**config.mk**
```make
export PLATFORM = asap7
export DESIGN_NAME = tl_burst_mst
export DESIGN_NICKNAME = d
export VERILOG_FILES = /design/src/rtl/tl_pkg.sv /design/src/rtl/tl_mask_gen.sv /design/src/rtl/tl_burst_mst.sv
export SDC_FILE = /design/constraint.sdc
export NUM_CORES = 1
export LEC_CHECK = 0
export BUFFER_PORTS_ARGS = -buffer_cell BUFx2_ASAP7_75t_R
export CAP_MARGIN = 20
export CORE_AREA = 1.5 1.5 20.6 20.8
export CORNER = BC
export DETAILED_ROUTE_END_ITERATION = 8
export DIE_AREA = 0 0 22.1 22.3
export GPL_TIMING_DRIVEN = 0
export SYNTH_ARGS = -nofsm -noshare
export SYNTH_HDL_FRONTEND = slang
export SYNTH_SLANG_ARGS = --single-unit
```
**constraint.sdc**
```tcl
# times in ps, capacitances in fF
create_clock -name clk -period 185 [get_ports clk]
set_clock_uncertainty 10 [all_clocks]
set_input_delay 37 -clock clk [delete_from_list [all_inputs] [get_ports clk]]
set_output_delay 37 -clock clk [all_outputs]
set_load 1 [all_outputs]
```
**src/rtl/tl_pkg.sv**
```systemverilog
// Shared TileLink-UH definitions: opcodes and the 128-bit beat geometry.
// Used by masters and responders alike.
package tl_pkg;

  localparam logic [2:0] TL_GET             = 3'd4;
  localparam logic [2:0] TL_PUT_FULL        = 3'd0;
  localparam logic [2:0] TL_ACCESS_ACK      = 3'd0;
  localparam logic [2:0] TL_ACCESS_ACK_DATA = 3'd1;

  localparam int TL_BEAT_BYTES = 16;
  localparam int TL_BEAT_LG    = $clog2(TL_BEAT_BYTES);

  // Anything up to one beat wide travels as a single beat.
  function automatic logic [3:0] beats_for_size(input logic [2:0] size);
    if (size < 3'(TL_BEAT_LG)) return 4'd1;
    return 4'd1 << (size - 3'(TL_BEAT_LG));
  endfunction

endpackage

```
**src/rtl/tl_mask_gen.sv**
```systemverilog
// Byte-lane mask for one 128-bit beat from the transfer size and low address bits.
// Transfers of a full beat or more enable every lane.
module tl_mask_gen
  import tl_pkg::*;
(
  input  logic [2:0]  size,
  input  logic [3:0]  addr_lo,
  output logic [15:0] mask
);

  logic [31:0] lanes;
  logic [31:0] shifted;

  always_comb begin
    lanes   = (32'd1 << (32'd1 << size)) - 32'd1;
    shifted = lanes << addr_lo;
    mask    = (size >= 3'(TL_BEAT_LG)) ? 16'hFFFF : shifted[15:0];
  end

endmodule

```
**src/rtl/tl_burst_mst.sv**
```systemverilog
// TileLink-UH initiator: one Get or PutFullData burst per client command,
// with the matching AccessAck(Data) collected on D. One transaction in flight.
module tl_burst_mst
  import tl_pkg::*;
#(
  parameter int SOURCE_ID = 0
) (
  input  logic         clk,
  input  logic         rst,
  input  logic         req_valid,
  output logic         req_ready,
  input  logic         req_wr,
  input  logic [31:0]  req_addr,
  input  logic [2:0]   req_size,
  input  logic         wdata_valid,
  output logic         wdata_ready,
  input  logic [127:0] wdata,
  output logic         rdata_valid,
  input  logic         rdata_ready,
  output logic [127:0] rdata,
  output logic         rdata_last,
  output logic         done,
  output logic         err,
  output logic [2:0]   tlmst_a_opcode,
  output logic [2:0]   tlmst_a_param,
  output logic [7:0]   tlmst_a_size,
  output logic [2:0]   tlmst_a_source,
  output logic [31:0]  tlmst_a_address,
  output logic [15:0]  tlmst_a_mask,
  output logic [127:0] tlmst_a_data,
  output logic         tlmst_a_corrupt,
  output logic         tlmst_a_valid,
  input  logic         tlmst_a_ready,
  input  logic [2:0]   tlmst_d_opcode,
  input  logic [1:0]   tlmst_d_param,
  input  logic [7:0]   tlmst_d_size,
  input  logic [2:0]   tlmst_d_source,
  input  logic [2:0]   tlmst_d_sink,
  input  logic         tlmst_d_denied,
  input  logic [127:0] tlmst_d_data,
  input  logic         tlmst_d_corrupt,
  input  logic         tlmst_d_valid,
  output logic         tlmst_d_ready
);

  typedef enum logic [2:0] {IDLE, A_GET, D_RD, A_PUT, D_WR} state_t;

  localparam logic [2:0] SRC = SOURCE_ID[2:0];

  state_t      state;
  logic [3:0]  beats;
  logic        err_acc;
  logic [31:0] addr_q;
  logic [2:0]  size_q;
  logic [15:0] mask;
  logic        a_fire;
  logic        d_fire;
  logic        beat_err;
  logic        unused_d_fields;

  // Response fields this master never interprets.
  assign unused_d_fields = ^{tlmst_d_param, tlmst_d_size, tlmst_d_sink};

  tl_mask_gen u_mask (
    .size    (size_q),
    .addr_lo (addr_q[3:0]),
    .mask    (mask)
  );

  assign a_fire = tlmst_a_valid & tlmst_a_ready;
  assign d_fire = tlmst_d_valid & tlmst_d_ready;

  always_comb begin
    beat_err = tlmst_d_denied | tlmst_d_corrupt | (tlmst_d_source != SRC);
    if (state == D_RD) beat_err = beat_err | (tlmst_d_opcode != TL_ACCESS_ACK_DATA);
    else               beat_err = beat_err | (tlmst_d_opcode != TL_ACCESS_ACK);
  end

  // Control FSM; D beats outside the response states are absorbed and dropped.
  always_ff @(posedge clk or posedge rst) begin
    if (rst) begin
      state   <= IDLE;
      beats   <= 4'd0;
      err_acc <= 1'b0;
      addr_q  <= 32'd0;
      size_q  <= 3'd0;
    end else begin
      case (state)
        IDLE: if (req_valid) begin
          addr_q  <= req_addr;
          size_q  <= req_size;
          beats   <= beats_for_size(req_size);
          err_acc <= 1'b0;
          state   <= req_wr ? A_PUT : A_GET;
        end
        A_GET: if (tlmst_a_ready) state <= D_RD;
        D_RD: if (d_fire) begin
          beats <= beats - 4'd1;
          if (beat_err) err_acc <= 1'b1;
          if (beats == 4'd1) state <= IDLE;
        end
        A_PUT: if (a_fire) begin
          if (beats == 4'd1) begin
            beats <= 4'd1;
            state <= D_WR;
          end else begin
            beats <= beats - 4'd1;
          end
        end
        D_WR: if (d_fire) begin
          if (beat_err) err_acc <= 1'b1;
          state <= IDLE;
        end
        default: state <= IDLE;
      endcase
    end
  end

  // Output decode straight from registered state; read data is a pure pass-through.
  always_comb begin
    req_ready       = 1'b0;
    wdata_ready     = 1'b0;
    rdata_valid     = 1'b0;
    rdata           = '0;
    rdata_last      = 1'b0;
    done            = 1'b0;
    tlmst_a_valid   = 1'b0;
    tlmst_a_opcode  = 3'd0;
    tlmst_a_param   = 3'd0;
    tlmst_a_size    = 8'd0;
    tlmst_a_source  = 3'd0;
    tlmst_a_address = 32'd0;
    tlmst_a_mask    = 16'd0;
    tlmst_a_data    = '0;
    tlmst_a_corrupt = 1'b0;
    tlmst_d_ready   = 1'b1;
    if (state == A_GET || state == A_PUT) begin
      tlmst_a_size    = {5'd0, size_q};
      tlmst_a_source  = SRC;
      tlmst_a_address = addr_q;
      tlmst_a_mask    = mask;
    end
    case (state)
      IDLE:  req_ready = 1'b1;
      A_GET: begin
        tlmst_a_valid  = 1'b1;
        tlmst_a_opcode = TL_GET;
      end
      A_PUT: begin
        tlmst_a_valid  = wdata_valid;
        tlmst_a_opcode = TL_PUT_FULL;
        tlmst_a_data   = wdata;
        wdata_ready    = tlmst_a_ready;
      end
      D_RD: begin
        tlmst_d_ready = rdata_ready;
        rdata_valid   = tlmst_d_valid;
        rdata         = tlmst_d_data;
        rdata_last    = (beats == 4'd1);
        done          = tlmst_d_valid & rdata_ready & (beats == 4'd1);
      end
      D_WR:    done = tlmst_d_valid;
      default: ;
    endcase
  end

  assign err = done & (err_acc | beat_err);

endmodule

```
==> results of run 1 <==
## cell usage in the layout (no fill, tap or decap), types with 17 or more instances in the layout
cell type    instances
DFFASRHQNx1         43
OA21x2              45
TIEHIx1             43
BUFx6f              42
AND3x1              17
AND2x2             247
BUFx12f             19
BUFx3               70
NAND2x1             42
BUFx2              621
AO21x1              28
NOR2x1              35
AND2x4              20
## state kept, by name, summed over array words and instances, names as in the netlist
name and cells:
addr_q 32, beats 4, size_q 3, state 3, err_acc 1
## synthesized netlist by cell type, types with 2 or more instances
master,n,share of area (%)
OA211x2,8,1.4
AO22x1,4,0.77
NOR2x1,36,4.6
OR3x1,5,0.65
INVx1,19,1.2
OR4x1,4,0.60
NAND2x1,43,5.5
AO32x1,5,0.86
AND2x2,267,34
AO21x1,28,3.6
OAI21x1,3,0.52
BUFx3,3,0.39
OAI22x1,2,0.43
AOI21x1,7,1.2
MAJx2,2,0.39
OA31x2,2,0.65
AO221x1,4,0.86
OA21x2,45,6.8
DFFASRHQNx1,43,24
AND3x1,18,2.3
BUFx6f,2,0.43
BUFx2,62,6.7
## power by group through the flow
stage	clock [W]	combinational [W]	sequential, W
global placement	0	0.00476	0.000794
detailed placement	0	0.00478	0.000791
CTS	0.000250	0.00538	0.000779
finish	0.000247	0.00582	0.000776
floorplan	0	0.00295	0.000774
global route	0.000261	0.00606	0.000785
## per-layer routing
layer  global-route usage (%)  routed length [um]  vias up  part of all wire (%)
M7                          0                   0        -                     0
M6                          0                   0        0                     0
M5                       10.8                 805        2                    17
M4                       7.25                 731      444                    15
M3                       17.7                1800      910                    38
M2                       18.7                1430     4492                    30
M1                          -                   -     3404                     -
## metrics by stage
step | util, % | hold WS, ps | cell area, um2 | power [W] | setup TNS [ps]
3_3_place_gp | 32.9 | 31.9 | 120 | 0.00556 | -12753
6_report | 36.9 | 1.72 | 135 | 0.00684 | -22237
4_1_cts | 35.6 | 0.167 | 130 | 0.00641 | -22178
5_1_grt | 36.9 | 0.458 | 135 | 0.00711 | -24888
2_1_floorplan | - | 30.3 | 70.7 | 0.00373 | -3367
3_5_place_dp | 33.0 | 32.6 | 121 | 0.00557 | -12893
## final cells by class
type | count | area, um2 | area share, %
Buffer | 67 | 9.35 | 6.93
Tie cell | 57 | 2.49 | 1.85
Multi-Input combinational cell | 489 | 46.8 | 34.7
Clock inverter | 1 | 0.0729 | 0.0541
Timing Repair Buffer | 689 | 53.7 | 39.9
Sequential cell | 43 | 16.3 | 12.1
Clock buffer | 7 | 0.919 | 0.681
Tap cell | 142 | 4.14 | 3.07
Inverter | 20 | 0.962 | 0.714
## path summary, 6_finish.rpt
| kind | start | slack (ps) | to | cells past startpoint |
|---|---|---|---|---|
| worst max register to register | state[1] | -37 | addr_q[16] | 8 |
| worst max-delay path | addr_q[2] | -76 | tlmst_a_mask[11] | 6 |
| min in group asynchronous | rst | 7 | addr_q[18] | 3 |
| worst min-delay path | req_size[1] | 2 | size_q[1] | 2 |
| max in group asynchronous | rst | 84 | state[1] | 5 |
| worst min register to register | addr_q[27] | 40 | addr_q[27] | 2 |
## cells by family (layout without fill, tap and decap cells)
kind of cell,after synthesis,count (layout),synth area share [%]
AO/OA/AOI/OAI,111,111,17.8
XOR/XNOR,2,2,0.473
adder cells (fa/ha/maj),2,2,0.387
buffers and inverters,87,784,8.80
flip-flops,43,43,24.0
other,2,57,0.129
AND/OR/NAND/NOR,374,374,48.4
## what timing repair did
| action | 4_1_cts | 5_1_grt |
|---|---|---|
| endpoints found under the setup margin | 352 | 359 |
| endpoints found under the hold margin | 41 | 2 |
| setup buffers | 16 | 5 |
| gates cloned | 4 | 6 |
| hold buffers | 33 | 2 |
| pin swaps | 5 | 10 |
| resized for setup | 124 | 93 |
## critical path: stages (launching register included)
cell and delay, ps:
DFFASRHQNx1 50, INVx2 24, NAND2x1 14, OR3x1 26, OA211x2 31, NOR2x1 8
BUFx2 15
==> key figures, run 1 <==
Clock network
  – H-Tree Depth: 2
  – Clock transition at the registers of the reported paths: 19 ps
  – CTS tree: done
  – CTS root buf: BUFx4
  – Cts bufs inserted: 5
  – Clock sinks: 43
  – Deepest clock path buffer count: 2
  – Worst skew pair latency: 43 ps

Run
  – Max-Cap Viols: 0

Yosys
  – Predominant post-synthesis flop cell: DFFASRHQNx1
  – Syn Area/Cell: 0.109 um2
  – Async SR Flop Fraction: 100%
  – Yosys Warn Count: 1
  – Netlist Area Pre-Place: 67.8 um2
  – Mapped Cells: 621
  – Seq/Total Area, Yosys: 24.0%
  – Synth unique cells: 31
  – Seq cells post-synth: 43

Power
  – Switching Share: 38.8%
  – Clock share of power: 3.6%
  – Leakage power total: 94.0 nW
  – Combinational share of power: 85.0%
  – VDD IR max: 7.97 mV
  – Int Pwr: 0.00418 W
  – P_sw: 0.00265 W
  – Pwr/cell area: 50,700 nW/um2
  – Sequential Power Share: 11.4%

Floorplanning
  – Die Span Y: 22.3 um
  – Core Region: 365 um2
  – Starting Density: 18.5%
  – Core Rows: 71
  – Die X: 22.1 um
  – Boundary Pins: 650
  – Die Footprint: 493 um2

STA
  – Worst-Margin Slew: 65.6 ps
  – Worst Slack Setup Final: -75.6 ps
  – Final worst path period need: 261 ps
  – F_max: 3.84 GHz
  – Final Max Slew Viols: 0
  – Final Setup Violations: 353
  – RSZ-0062 raised after global routing: yes
  – Worst slew margin: 79.5%
  – Final Hold Fails: 0
  – Final period utilization: 141%

Detailed routing
  – Antenna Violating Nets Remaining: 0
  – Total Wirelength: 4.77 mm
  – Drt initial violations: 67
  – Via Count: 9,252
  – Drt drc: 0
  – Via density per instance: 6.11
  – 1st-pass router iterations: 4
  – DR WL/cell: 3.15 um

Hold path
  – Hold Crit Class: in -> reg

Layout
  – P&R area growth vs syn: 98.9%
  – Fraction of layout cells with a size suffix above 1: 80.2%
  – Fill cell count: 1,934
  – Antenna cells: 0
  – Post-Layout Cell Count: 1,515
  – Nets: 1,692

Status
  – Failing checks: negative setup slack
  – Status: complete, but fails checks

Critical path
  – Worst setup SP type: register
  – CP Max Fanout: 10
  – Worst endpoint required time: 138 ps
  – Setup CP Type: reg -> out
  – Crit path arrival time: 214 ps
  – Crit path capture type: output port

Global route
  – First-pass GRT wire length: 6.29 mm
  – GR Util All Layers: 10.8%
  – Vias in the first global route: 8,919
  – Largest net degree at the start of global routing: 20
  – GRT overflow: 0

Placed design
  – Number of buffers added on ports: 621
  – Detail Placement HPWL: 4.32 mm
  – GPL Wtd Cong: 0.637
  – Post-Place Worst Slack: -48.5 ps
  – Dpl cells: 1,441
Power figures use the tool's default switching activity.
==> run 2, diff against run 1 <==
--- a/config.mk
+++ b/config.mk
@@ -14,2 +14,3 @@
 export GPL_TIMING_DRIVEN = 0
+export REMOVE_ABC_BUFFERS = 1
 export SYNTH_ARGS = -nofsm -noshare
--- a/constraint.sdc
+++ b/constraint.sdc
@@ -5,2 +5,2 @@
 set_output_delay 37 -clock clk [all_outputs]
-set_load 1 [all_outputs]
+set_load 10 [all_outputs]
==> run 2 against run 1 <==
Net effect: the flow still finishes with violations (negative setup slack); clock-buffer cell count is the same; setup slack lost 15 ps; fmax shrank 5.5%; sequential power grew 6.1%; core utilization grew 19 points.
==> key figures, run 2 (same netlist as run 1, synthesis figures left out) <==
Status
  – Status: complete, but fails checks
  – Failing checks: negative setup slack

STA
  – Worst slew margin: 71.1%
  – Final Hold Fails: 0
  – Worst-Margin Slew: 92.6 ps
  – Worst Slack Setup Final: -90.7 ps
  – Hold_ws: 6.33 ps
  – Final Max Slew Viols: 0
  – Final Setup Violations: 359
  – RSZ-0062 raised after global routing: yes
  – Final period utilization: 149%
  – F_max: 3.63 GHz
  – Final worst path period need: 276 ps

Placed design
  – Post-Place Worst Slack: -148 ps
  – Placed Area: 117 um2
  – Detail Placement HPWL: 4.10 mm
  – GPL Wtd Cong: 0.665
  – Number of buffers added on ports: 622

Detailed routing
  – Drt initial violations: 112
  – DR WL/cell: 3.68 um
  – 1st-pass router iterations: 4
  – Drt drc: 0
  – Antenna Violating Nets Remaining: 0
  – Via Count: 10,136
  – Total Wirelength: 5.82 mm
  – Via density per instance: 6.42

Global route
  – GR Util M2: 21.0%
  – First-pass GRT wire length: 7.35 mm
  – GR Util All Layers: 12.9%
  – M3 track demand over resource: 22.1%
  – GRT overflow: 0
  – Vias in the first global route: 9,647
  – M4 Usage GRT: 7.95%
  – Largest net degree at the start of global routing: 30
  – Most Crowded Layer GR: M3

Layout
  – Fin area: 206 um2
  – Fill cell count: 1,441
  – Nets: 1,756
  – Area occupied by multi-input gates: 63.2 um2
  – P&R area growth vs syn: 204%
  – Regs by FF count: addr_q: 32 flops, beats: 4 flops
  – Commonest non-fill, non-tap cell in the layout: BUFx2
  – Largest Register: addr_q
  – Antenna cells: 0
  – Register area: 16.3 um2
  – Highest-count cells in the layout ignoring fill and taps: BUFx2 (342), AND2x4 (234), BUFx12f (231)
  – Fraction of layout cells with a size suffix above 1: 84.0%
  – Largest register FFs: 32

Critical path
  – Worst setup SP type: register
  – Crit path capture type: output port
  – Worst reg-to-reg path cell count: 12
  – RR Startpoint: state[2]
  – Flop-to-flop setup slack: -76 ps
  – Setup CP Type: reg -> out
  – Worst endpoint required time: 138 ps
  – CP Max Fanout: 8
  – CP startpoint: state[2]
  – Crit path arrival time: 229 ps
  – Capturing point of the worst reg2reg path: beats[2]

Hold path
  – Hold Crit Class: in -> reg
  – Hold path start: req_addr[16]
  – Worst hold endpoint: addr_q[16]
  – Hold Path Depth: 3

Power
  – Power, Total: 0.0157 W
  – VDD IR max: 17.6 mV
  – Pwr/cell area: 76,100 nW/um2
  – Leakage power total: 188 nW

Clock network
  – H-Tree Depth: 2
  – Deepest clock path buffer count: 2
  – CTS root buf: BUFx4
  – Worst skew pair latency: 44 ps
  – Clock sinks: 43
  – CTS tree: done
  – Cts bufs inserted: 5
  – Clock transition at the registers of the reported paths: 21 ps

Floorplanning
  – Die Span Y: 22.3 um
  – Die X: 22.1 um
  – Starting Density: 18.5%
  – Core Region: 365 um2
  – Die Footprint: 493 um2
  – Core Rows: 71
  – Boundary Pins: 650

Run
  – Max-Cap Viols: 0
-- run 2: how the worst max path moves through the flow --
stage                          end  slack [ps]  cells after the start
3_3_place_gp                   err        -367                      4
2_1_floorplan                  err        -299                      4
5_1_grt        tlmst_a_address[12]         -98                      8
3_5_place_dp             rdata[58]        -148                      5
4_1_cts                        err         -85                      6
6_report       tlmst_a_address[30]         -91                      8
-- run 2: final cells by class --
cell class                 count  area share [%]
inverter                      20           0.510
clock inverter                 1          0.0354
sequential                    43            7.92
timing repair buffer         813            57.2
clock buffer                   7           0.446
tap                          142            2.01
multi-input combinational    496            30.7
tie                           57            1.21
-- run 2: per-stage QoR --
stage	setup TNS, ps	util [%]	instances
5_1_grt	-28281	56.3	1579
3_3_place_gp	-100518	31.4	1373
3_5_place_dp	-40411	32.1	1382
2_1_floorplan	-77803	-	609
6_report	-25786	56.3	1579
4_1_cts	-24630	50.7	1554
-- run 2: metal layers --
metal / vias to the layer above / routed length [um]
M5: 4 / 1020
M2: 5140 / 1590
M6: 0 / 0
M7: - / 0
M4: 442 / 829
M3: 1006 / 2370
M1: 3544 / -
-- run 2: where the power goes --
part           leakage (nW)  internal (W)  switching, W
Clock                 0.810      0.000128      0.000126
Combinational           182       0.00748       0.00710
Sequential             5.32      0.000620      0.000203
-- run 2: what timing repair did --
action	4_1_cts	5_1_grt
setup endpoints to repair	359	359
endpoints found under the hold margin	38	0
gates resized for setup	1287	317
gates cloned	41	6
hold buffers	36	0
setup buffers	87	24
pin swaps	42	135
-- run 2: worst max-delay path, stage by stage (launching register included) --
cell and delay, ps:
DFFASRHQNx1 47, BUFx3 19, BUFx6f 15, BUFx6f 14
NAND2x2 12, BUFx12f 17, BUFx12f 15, NOR2x2 11
BUFx6f 18
==> run 3, diff against run 2 <==
Settings changed: CORE_AREA 1.5 1.5 20.6 20.8 to 1.5 1.5 20.9 21.1, CTS_BUF_LIST set to BUFx8_ASAP7_75t_R, DIE_AREA 0 0 22.1 22.3 to 0 0 22.4 22.6.
==> run 3 against run 2 <==
Net effect: the run still ends with negative setup slack unresolved; setup slack improved by 11 ps; cell area down 13%; flip-flop and latch count unchanged; clock power grew 2%; non-clock buffer count shrank 44; die area is 2.7% higher; clock-buffer cell count is 2 lower; first-iteration DRC count increased by 8.9%; via count shrank 3.8%; routed wire length is 5.3% lower; fmax is 4.3% higher.
==> key figures, run 3 (same netlist as run 1, synthesis figures left out) <==
Global route
  – First-pass GRT wire length: 6.86 mm
  – Vias in the first global route: 8,965
  – GR Util All Layers: 11.6%
  – GRT overflow: 0
  – Largest net degree at the start of global routing: 41

Layout
  – Commonest non-fill, non-tap cell in the layout: BUFx2
  – Regs by FF count: addr_q: 32 flops, beats: 4 flops
  – Fin area: 178 um2
  – Highest-count cells in the layout ignoring fill and taps: BUFx2 (327), BUFx6f (198), AND2x2 (147)
  – Fraction of layout cells with a size suffix above 1: 82.9%
  – Largest Register: addr_q
  – Largest register FFs: 32
  – Antenna cells: 0
  – Nets: 1,714
  – P&R area growth vs syn: 163%
  – Fin util: 47.3%

Detailed routing
  – Drt drc: 0
  – Via Count: 9,754
  – 1st-pass router iterations: 4
  – Antenna Violating Nets Remaining: 0
  – Via density per instance: 6.34
  – Drt initial violations: 122
  – DR WL/cell: 3.58 um
  – Total Wirelength: 5.51 mm

STA
  – Final period utilization: 143%
  – Final Setup Violations: 359
  – Worst Slack Setup Final: -79.3 ps
  – Worst slew margin: 74.0%
  – Worst-Margin Slew: 83.3 ps
  – Final Max Slew Viols: 0
  – Final Hold Fails: 0
  – RSZ-0062 raised after global routing: yes
  – F_max: 3.78 GHz
  – Final worst path period need: 264 ps

Hold path
  – Hold Crit Class: in -> reg

Clock network
  – Clock transition at the registers of the reported paths: 16 ps
  – Deepest clock path buffer count: 2
  – CTS tree: done
  – Cts bufs inserted: 5
  – H-Tree Depth: 2
  – Worst skew pair latency: 37 ps
  – Clock sinks: 43
  – CTS root buf: BUFx8

Power
  – Sequential Power Share: 5.9%
  – Pwr/cell area: 78,100 nW/um2
  – Leakage power total: 152 nW
  – Clock share of power: 1.9%
  – VDD IR max: 16.5 mV
  – Switching Share: 50.5%
  – P_sw: 0.00703 W
  – Combinational share of power: 92.2%
  – Int Pwr: 0.00688 W

Status
  – Status: complete, but fails checks
  – Failing checks: negative setup slack

Floorplanning
  – Die X: 22.4 um
  – Die Footprint: 506 um2
  – Boundary Pins: 650
  – Core Region: 377 um2
  – Core Rows: 72
  – Starting Density: 18.0%
  – Die Span Y: 22.6 um

Run
  – Max-Cap Viols: 0

Placed design
  – Detail Placement HPWL: 4.19 mm
  – Placed Area: 118 um2
  – Number of buffers added on ports: 622
  – GPL Wtd Cong: 0.671

Critical path
  – Setup CP Type: reg -> out
  – Crit path arrival time: 217 ps
  – Slowest stage delay, CP: 48 ps
  – CP dominant cell by count: BUFx6f
  – Critical Path, Cell by Cell: INVx2 -> BUFx3 -> AND3x4 -> BUFx16f -> BUFx6f -> AND2x2 -> BUFx6f
  – CP Max Fanout: 12
  – Crit path capture type: output port
  – Worst setup SP type: register
  – Worst endpoint required time: 138 ps
  – Crit-path slowest cell: DFFASRHQNx1
## run 3: power groups by stage
stage          Combinational (W)  Sequential [W]  Clock, W
2_1_floorplan            0.00472        0.000858         0
3_3_place_gp             0.00504        0.000889         0
3_5_place_dp             0.00814        0.000892         0
4_1_cts                   0.0111        0.000797  0.000265
5_1_grt                   0.0131        0.000832  0.000275
6_report                  0.0128        0.000822  0.000259
## run 3: critical path: cells and delay by family (launching register included)
family,cells,cell delay [ps]
buffers and inverters,5,81
flip-flops,1,48
AND/OR/NAND/NOR,2,42
## run 3: metal layers
| layer | global-route usage, % | vias up | wire, um |
|---|---|---|---|
| M5 | 11.1 | 2 | 844 |
| M2 | 18.6 | 4899 | 1480 |
| M6 | 0 | 2 | 0 |
| M1 | - | 3464 | - |
| M4 | 8.38 | 393 | 881 |
| M7 | 0 | - | 0 |
| M3 | 20.4 | 994 | 2310 |
## run 3: layout make-up
class                           count  area (um2)
Fill cell                        1700         199
Clock inverter                      3       0.175
Sequential cell                    43        16.3
Clock buffer                        5       0.875
Multi-Input combinational cell    498        56.3
Timing Repair Buffer              769        96.8
Inverter                           20        1.09
Tie cell                           57        2.49
Tap cell                          144        4.20
## run 3: final timing paths
kind                            slack (ps)    startpoint  cells after the start          endpoint
worst max-delay path                   -79      state[1]                      7  tlmst_a_data[20]
worst min-delay path                     2  req_addr[23]                      2        addr_q[23]
worst max register to register         -61      state[0]                     10          beats[0]
worst min register to register          33      beats[0]                      1          beats[0]
max in group asynchronous              117           rst                      4        addr_q[29]
min in group asynchronous                8           rst                      3        addr_q[15]
## run 3: per-stage QoR
stage	setup WS [ps]	setup TNS, ps	total power (W)	cells	hold WS (ps)
finish	-79.3	-23264	0.0139	1539	1.59
global route	-85.9	-25539	0.0142	1539	0.395
CTS	-76.9	-23966	0.0122	1470	1.44
detailed placement	-176	-42671	0.00903	1385	32.6
global placement	-369	-104631	0.00592	1375	32.5
floorplan	-299	-77803	0.00558	609	30.3
## run 3: repair_timing
item                       CTS  global route
pin swaps                   34            47
hold buffers                 1             4
resized for setup          769           432
gates cloned                23            23
hold endpoints to repair     1             4
setup endpoints to repair  359           359
setup buffers               53            44
